===== src/rtl/ras_spec_arch.sv =====
// ras_spec_arch: speculative + architectural return address stack with flush restore.
// Ports:
//   clk, resetn                    clock, asynchronous active-low reset
//   fetch_valid/fetch_pc/slot_*    fetch group; lowest-index CALL/RET slot drives the speculative copy
//   flush                          speculative copy reloads the architectural next state
//   retire_valid/pc/type           retiring branch drives the architectural copy
//   ret_pc, ret_valid, ras_full    speculative top entry, non-empty, full
// Optional: define RAS_RECUR_CNT_EN to compress repeated identical calls into per-entry counters.
module ras_spec_arch #(
  parameter int DEPTH = 16,
  parameter int CNT_W = 8,
  parameter int SLOTS = 2
) (
  input  logic                 clk,
  input  logic                 resetn,
  input  logic                 fetch_valid,
  input  logic [SLOTS*32-1:0]  fetch_pc,
  input  logic [SLOTS-1:0]     slot_valid,
  input  logic [SLOTS*3-1:0]   slot_type,
  input  logic                 flush,
  input  logic                 retire_valid,
  input  logic [31:0]          retire_pc,
  input  logic [2:0]           retire_type,
  output logic [31:0]          ret_pc,
  output logic                 ret_valid,
  output logic                 ras_full
);
  localparam int AW = $clog2(DEPTH);
  localparam int OW = $clog2(DEPTH + 1);
  localparam logic [OW-1:0] FULL = OW'(DEPTH);
  localparam logic [2:0] BR_CALL = 3'b010;
  localparam logic [2:0] BR_RET  = 3'b011;
  // index 0 = speculative copy, index 1 = architectural copy
  logic [31:0]   pc_q [2][DEPTH];
  logic [31:0]   pc_d [2][DEPTH];
  logic [AW-1:0] top_q [2];
  logic [AW-1:0] top_d [2];
  logic [AW-1:0] tn [2];
  logic [AW-1:0] tp [2];
  logic [OW-1:0] occ_q [2];
  logic [OW-1:0] occ_d [2];
  logic          push [2];
  logic          pop [2];
  logic          comp [2];
  logic          deep [2];
  logic [31:0]   link [2];
  logic          f_hit;
  logic          f_call;
  logic [31:0]   f_pc;
`ifdef RAS_RECUR_CNT_EN
  localparam logic [CNT_W-1:0] CNT_MAX = '1;
  logic [CNT_W-1:0] cnt_q [2][DEPTH];
  logic [CNT_W-1:0] cnt_d [2][DEPTH];
`endif
  // descending scan: the last hit written is the lowest-index CALL/RET slot
  always_comb begin
    f_hit  = 1'b0;
    f_call = 1'b0;
    f_pc   = '0;
    for (int i = SLOTS - 1; i >= 0; i--)
      if (slot_valid[i] && (slot_type[3*i+:3] == BR_CALL || slot_type[3*i+:3] == BR_RET)) begin
        f_hit  = 1'b1;
        f_call = slot_type[3*i+:3] == BR_CALL;
        f_pc   = fetch_pc[32*i+:32];
      end
  end
  // masking the low bits and adding 4 equals the 30-bit word increment, wrapping to 0
  always_comb begin
    push[0] = fetch_valid && !flush && f_hit && f_call;
    pop[0]  = fetch_valid && !flush && f_hit && !f_call;
    link[0] = (f_pc & ~32'h3) + 32'd4;
    push[1] = retire_valid && retire_type == BR_CALL;
    pop[1]  = retire_valid && retire_type == BR_RET;
    link[1] = (retire_pc & ~32'h3) + 32'd4;
  end
  always_comb begin
    for (int c = 0; c < 2; c++) begin
      pc_d[c]  = pc_q[c];
      top_d[c] = top_q[c];
      occ_d[c] = occ_q[c];
      tn[c]    = top_q[c] + 1'b1;
      tp[c]    = top_q[c] - 1'b1;
`ifdef RAS_RECUR_CNT_EN
      cnt_d[c] = cnt_q[c];
      comp[c]  = occ_q[c] != '0 && pc_q[c][top_q[c]] == link[c] && cnt_q[c][top_q[c]] != CNT_MAX;
      deep[c]  = cnt_q[c][top_q[c]] > CNT_W'(1);
`else
      comp[c]  = 1'b0;
      deep[c]  = 1'b0;
`endif
      if (push[c] && comp[c]) begin
`ifdef RAS_RECUR_CNT_EN
        cnt_d[c][top_q[c]] = cnt_q[c][top_q[c]] + 1'b1;
`endif
      end else if (push[c]) begin
        pc_d[c][tn[c]] = link[c];
`ifdef RAS_RECUR_CNT_EN
        cnt_d[c][tn[c]] = CNT_W'(1);
`endif
        top_d[c] = tn[c];
        occ_d[c] = occ_q[c] == FULL ? occ_q[c] : occ_q[c] + 1'b1;
      end else if (pop[c] && occ_q[c] != '0 && deep[c]) begin
`ifdef RAS_RECUR_CNT_EN
        cnt_d[c][top_q[c]] = cnt_q[c][top_q[c]] - 1'b1;
`endif
      end else if (pop[c] && occ_q[c] != '0) begin
`ifdef RAS_RECUR_CNT_EN
        cnt_d[c][top_q[c]] = '0;
`endif
        top_d[c] = tp[c];
        occ_d[c] = occ_q[c] - 1'b1;
      end
    end
  end
  always_ff @(posedge clk or negedge resetn) begin
    if (!resetn) begin
      for (int c = 0; c < 2; c++) begin
        for (int e = 0; e < DEPTH; e++) begin
          pc_q[c][e] <= '0;
`ifdef RAS_RECUR_CNT_EN
          cnt_q[c][e] <= '0;
`endif
        end
        top_q[c] <= '0;
        occ_q[c] <= '0;
      end
    end else begin
      pc_q[1]  <= pc_d[1];
      top_q[1] <= top_d[1];
      occ_q[1] <= occ_d[1];
`ifdef RAS_RECUR_CNT_EN
      cnt_q[1] <= cnt_d[1];
`endif
      // flush restores from the architectural next state, so a same-cycle retire is included
      if (flush) begin
        pc_q[0]  <= pc_d[1];
        top_q[0] <= top_d[1];
        occ_q[0] <= occ_d[1];
`ifdef RAS_RECUR_CNT_EN
        cnt_q[0] <= cnt_d[1];
`endif
      end else begin
        pc_q[0]  <= pc_d[0];
        top_q[0] <= top_d[0];
        occ_q[0] <= occ_d[0];
`ifdef RAS_RECUR_CNT_EN
        cnt_q[0] <= cnt_d[0];
`endif
      end
    end
  end
  assign ret_pc    = pc_q[0][top_q[0]];
  assign ret_valid = occ_q[0] != '0;
  assign ras_full  = occ_q[0] == FULL;
endmodule


===== config.mk =====
export PLATFORM = ihp-sg13g2
export DESIGN_NAME = ras_spec_arch
export DESIGN_NICKNAME = d
export VERILOG_FILES = /design/src/rtl/ras_spec_arch.sv
export SDC_FILE = /design/constraint.sdc
export NUM_CORES = 2
export LEC_CHECK = 0
export BUFFER_PORTS_ARGS = -buffer_cell sg13g2_buf_2
export CAP_MARGIN = 20
export CORE_MARGIN = 22
export CORE_UTILIZATION = 55
export DETAILED_ROUTE_END_ITERATION = 10
export GPL_TIMING_DRIVEN = 0
export PLACE_DENSITY_LB_ADDON = 0.25
export SETUP_SLACK_MARGIN = 0.3
export SLEW_MARGIN = 20
export SYNTH_ARGS = -nofsm -noshare
export SYNTH_HDL_FRONTEND = slang
export SYNTH_SLANG_ARGS = --single-unit
export TNS_END_PERCENT = 30

===== constraint.sdc =====
create_clock -name clk -period 1.6 [get_ports clk]
set_input_delay 0.08 -clock clk [delete_from_list [all_inputs] [get_ports clk]]
set_output_delay 0.08 -clock clk [all_outputs]
set_load 0.005 [all_outputs]

; Word level (Yosys, flattened, before mapping)
; Cells that the tools add are included.
; Widths: inputs -> output; s select.
[word_totals]
ff_bits = 1042
inputBits = 112
output_inout_bits = 34
wordCells = 114
[op_classes]
add_sub_neg = 10
magnitude_cmp = 5
eq_ne = 9
muxes = 30
bitwise_logic = 3
reduce_logical = 21
[op_table]
columns = operator, n
row1 = $mux 512, 3
row2 = $bwmux 512, 2
row3 = $demux 32 s4, 2
row4 = $mux 32, 6
row5 = $bmux 32 s4, 1
row6 = $add 32x3->32 const B, 2
row7 = $mux 5, 7
row8 = $mux 4, 5
row9 = $eq 3x2->1 const B, 6
row10 = $ge 5x5->1 const B, 3
row11 = $not 4->5, 3
row12 = $logic_and 1x1->1, 12
row13 = $add 5x1->5 const B, 2
row14 = $eq 5x5->1 const B, 2
row15 = $lt 5x1->1 const B, 2
row16 = $reduce_bool 5->1, 2
row17 = $sub 5x1->5 const B, 2
row18 = $add 4x1->4 const B, 2
row19 = $sub 4x1->4 const B, 2
row20 = $mux 1, 4
row21 = $ne 3x3->1 const B, 1
row22 = $reduce_bool 3->1, 1
row23 = $logic_not 1->1, 2
row24 = $logic_or 1x1->1, 2
row25 = other kinds (2), 2

; Longest topological paths before layout
[logic_depth]
ltp_word = 11
mapped_depth = 16
depth_no_buf = 8

; Worst setup path before layout
; OpenSTA, ideal clock, no wires.
[synth_timing]
path_type = input port to flip-flop
from = input port slot_valid[1]
to = register pc_q[983] in the netlist's numbering
arrival_time_ns = 1.493
required_time_ns = 1.476
setup_slack_ns = -0.017
cell_stages = 16
path_cell_list = buf_8 > nand3b_1 > buf_4 > nor2b_2 > buf_8 > a22oi_1 > buf_4 > or4_1 > buf_4 > buf_8 > nor3_2 > xnor2_1 > buf_4 > buf_8 > a221oi_1 > o21ai_1
[synth_via]
elab_chain_len = 7
elab_cells_between_ends = 14
classes_between = add/sub: 1 / mux: 9 / reduce/logical: 4
[synth_lines]
columns = item, line_no
row1 = start: declaration, 18  ; input logic [SLOTS-1:0] slot_valid,
row2 = $logic_and 1x1->1 *, 61  ; if (slot_valid[i] && (slot_type[3*i+:3] == BR_CALL || slot_type[3*i+:3] == BR_RET)) begin
row3 = $mux 32 (2 in a row), 61
row4 = $add 32x3->32, 71  ; link[0] = (f_pc & ~32'h3) + 32'd4;
row5 = $bwmux 512, 96  ; pc_d[c][tn[c]] = link[c];
row6 = $mux 512, 95  ; end else if (push[c]) begin
row7 = $mux 512, 135  ; if (flush) begin
row8 = end: declaration, 34  ; logic [31:0] pc_q [2][DEPTH];
; Mark *: on every way between the ends. The rest lies on a longest branch, timed or not. The select of a mux whose other input is x is not followed.
; A chain may end at the register's enable or synchronous reset.

; Final worst setup path
[layout_timing]
from = register top_q[5] in the netlist's numbering
to = register pc_q[600] in the netlist's numbering
[layout_via]
elab_chain_len = 9
elab_cells_between_ends = 10
classes_between = add/sub: 1 / order compare: 2 / mux: 5 / bitwise: 1 / reduce/logical: 1
[layout_lines]
columns = item, line_no
row1 = start: declaration, 36  ; logic [AW-1:0] top_q [2];
row2 = $add 4x1->4 *, 81  ; tn[c] = top_q[c] + 1'b1;
row3 = $not 4->5 (not written as such) *, 96
row4 = $ge 5x5->1 (not written as such) / $lt 5x1->1 (equally long branches), 96
row5 = $logic_and 1x1->1 (not written as such), 96
row6 = $mux 32 (not written as such), 96
row7 = $demux 32 s4 *, 96
row8 = $bwmux 512 *, 96
row9 = $mux 512 *, 95
row10 = $mux 512 *, 135
; Marks and branches as above.

==> summary.md <==
| Metric | Value |
|---|---|
| Outcome | complete, but fails checks |
| Failing checks | fanout limit, setup timing |
| Pin count of the biggest net entering global routing | 17 |
| Fin crit share | 135.0% |
| Syn Inst Count | 4717 |
| Register Area | 0.05105 sq mm |
| Startpoint types | flop |
| Worst-Skew Late Latency | 0.43 ns |
| Max Slew Vio Count | 0 |
| Metal4 wire length | 70.04 mm |
| Vias in the first global route | 45643 |
| PwrDens | 787.6 mW/mm^2 |
| Gr ovfl total | 0 |
| Gate power share | 25.5% |
| Vias per cell | 8.461 |
| Min Hold Slack | 0.07585 ns |
| Fin nets | 6338 |
| Global-route wire length before repair | 443.4 mm |
| Primary FF master, synth | dfrbpq_1 |
| Total track usage | 20.49% |
| CTS root buf | buf_16 |
| Die area | 0.2002 sq mm |
| DRT Pass-1 Iters | 7 |
| Pre-CTS setup slack | -1.386 ns |
| H-tree levels | 5 |
| Area growth, synth to finish | 40.69% |
| Tap cells | 0 |
| RSZ-0062 raised after global routing | yes |
| Synth top area cells | dfrbpq_1, nand2_1, o21ai_1, mux4_1, a22oi_1 |
| Synthesis Warnings | 1 |
| Worst slew margin | 66.53% |
| Clock power share | 25.9% |
| Sw Ratio | 24.15% |
| CP Cell Sequence | buf_2 > buf_8 > buf_8 > buf_4 > buf_8 > buf_8 > buf_8 > buf_8 > or2_1 > buf_8 > nor4_2 > nor2_2 > buf_2 > buf_8 > buf_16 > buf_16 > a22oi_1 > o21ai_1 |
| Vias | 52706 |
| CP startpoint | top_q[5]$_DFFE_PN0P_ |
| Clock Sinks | 1042 |
| Top cell family by delay on the critical path | buffers and inverters |
| Buf/Inv on CP | 13 |
| Max IR drop VDD | 23.81 mV |
| Leak | 3768 nW |
| Register bit total from synthesis | 1042 |
| Quantity of I/O buffers inserted on ports | 125 |
| Metal3 Wirelength | 147.2 mm |
| RD Place Congestion | 0.5482 |
| Die X | 447.4 um |
| Num CTS Buffers | 180 |
| Leading cell type by number of instances after synthesis | nand2_1 |
| Crit-path max cell delay | 0.23 ns |
| Remaining antenna violation count | 0 |
| Final hold vios | 0 |
| Hold wc startpoint | retire_pc[21] |
| Netlist area before placement | 0.08952 sq mm |
| Post-synth top area share | 57.03% |
| Sequential share of power | 48.5% |
| Setup WS post-layout | -0.5597 ns |
| Reg2Reg Launch Point | top_q[5]$_DFFE_PN0P_ |
| Post-DP HPWL | 235.0 mm |
| Sequential cell area fraction in the yosys report | 57.03% |
| Routed wire length | 370.1 mm |
| Critical setup path kind | reg2reg |
| Clock slew at reported path FFs | 0.03 ns |
| Initial Utilization | 55.41% |
| Endpoint class of the critical path | flop |
| Critical-path top delay cell | nor4_2 |
| Max clock buf depth | 4 |
| Slew of the pin with the lowest slew margin | 0.8392 ns |
| Max-fanout violation count | 1 |
| Clock Skew | 0.02259 ns |
| Maxcap violations | 0 |
| Initial antenna violation count | 0 |
| # DRC | 0 |
| CP Data Arrival Time | 2.43 ns |
| Core box area | 0.1616 sq mm |
| CTS tree | done |
| Top post-synthesis cells by count | nand2_1, dfrbpq_1, o21ai_1 |
| Post-DR wirelength/cell | 59.42 um |
| Syn Area/Cell | 18.98 sq um |
| Site Rows | 106 |
| Total net switching power | 23.96 mW |
| Die Y | 447.4 um |
| Layout cell share with drive strength beyond 1 | 25.43% |
| Pint | 75.24 mW |
| DR iter-0 viols | 7923 |
| Multi-input logic area | 0.03319 sq mm |
| Highest clock rate | 463.0 MHz |
| Critical Path RT | 1.87 ns |
| Cell taking the most area after synthesis | dfrbpq_1 |
| Endpoints failing setup | 898 |
| Most Frequent Cell on Critical Path | buf_8 |
| Io pins | 146 |
| Distinct cells, synth | 38 |
| Hold crit path type | in2reg |
| # fillers | 5153 |
| Fin util | 77.96% |
| Mapped Nets | 4829 |
| DRT Metal2 WL | 137.7 mm |
| Tmin final | 2.160 ns |
| Critical Path Fanout Max | 8 |
logic make-up after synthesis:
| logic type | after synthesis | share of synthesized area (%) |
|---|---|---|
| compound gates | 1340 | 14.79 |
| mux | 168 | 6.974 |
| xor+xnor | 69 | 1.119 |
| buf+inv | 603 | 6.937 |
| simple gates | 1495 | 13.15 |
| flops | 1042 | 57.03 |
worst min-delay path: cells and delay by family:
kind	cells	cell delay, ns
buf+inv	2	0.17
xor+xnor	1	0.07
compound gates	1	0.11
what timing repair did:
item                       4_1_cts  5_1_grt
setup buffers                  375      245
resized for setup             1558      525
setup endpoints to repair     1130     1458
pin swaps                      312      195
hold endpoints to repair         1        0
hold buffers                     1        0
metal layers:
layer,track usage (%),part of all wire (%)
Metal2,42.95,37
Metal3,31.79,40
Metal5,2.208,4.1
Metal4,6.469,19
per-stage QoR:
step | total power, mW | TNS (ns) | cell area [sq um] | cells
2_1_floorplan | 57.89 | 0 | 89740 | 4717
4_1_cts | 93.01 | -35.60 | 118900 | 5983
5_1_grt | 100.3 | -213.36 | 125900 | 6228
3_5_place_dp | 64.26 | -749.48 | 95090 | 5423
3_3_place_gp | 64.32 | - | 90880 | 4842
6_report | 99.20 | -187.91 | 125900 | 6229
registers in the layout, indices dropped and copies added, names as in the netlist:
signal  cells
pc_q     1024
occ_q      10
top_q       8
power by group through the flow:
stage	Clock, mW	Combinational (mW)	Sequential [mW]
5_1_grt	26.2	25.8	48.3
4_1_cts	24.8	20.7	47.5
3_5_place_dp	0	16.5	47.7
3_3_place_gp	0	15.2	49.2
2_1_floorplan	0	11.0	46.9
6_report	25.7	25.3	48.1
layout by cell type, fill, tap and decap left out, types with 11 or more instances in the layout:
cell / netlist / layout
dfrbpq_1: 1042 / 1042
nand2_1: 1070 / 911
o21ai_1: 757 / 757
buf_1: 229 / 746
buf_16: 4 / 507
a22oi_1: 415 / 415
buf_2: 191 / 334
buf_8: 32 / 315
buf_4: 118 / 182
mux4_1: 160 / 160
nand2_2: 0 / 159
nand3_1: 87 / 87
nor2_1: 107 / 82
a21oi_1: 93 / 81
and2_1: 70 / 68
a221oi_1: 38 / 38
a21o_1: 37 / 37
xnor2_1: 35 / 35
xor2_1: 34 / 34
and3_1: 30 / 29
nor2_2: 1 / 26
inv_1: 27 / 25
nor2b_1: 32 / 25
nor3_2: 8 / 21
nand2b_1: 16 / 13
a21oi_2: 0 / 12
nand4_1: 11 / 11
cell type report:
| type | instances | area share [%] |
|---|---|---|
| plain buffers | 574 | 8.948 |
| multi-input cells | 3072 | 26.35 |
| repair buffers | 1327 | 17.40 |
| flip-flops and latches | 1042 | 40.53 |
| diodes | 1 | 0.004322 |
| inverters | 29 | 0.1369 |
| clock buffers | 184 | 6.627 |
final timing paths:
path                                              end  slack, ns  cells after the start
worst min register to register    pc_q[416]$_DFF_PN0_       0.27                      1
worst max-delay path            pc_q[600]$_DFFE_PN0P_      -0.56                     18
worst min-delay path               pc_q[85]$_DFF_PN0_       0.08                      4
max in group asynchronous         pc_q[407]$_DFF_PN0_      -0.10                      7
min in group asynchronous       pc_q[786]$_DFFE_PN0P_       0.75                      4
worst max register to register  pc_q[600]$_DFFE_PN0P_      -0.56                     18
No activity file was read; power rests on OpenSTA's default activity.
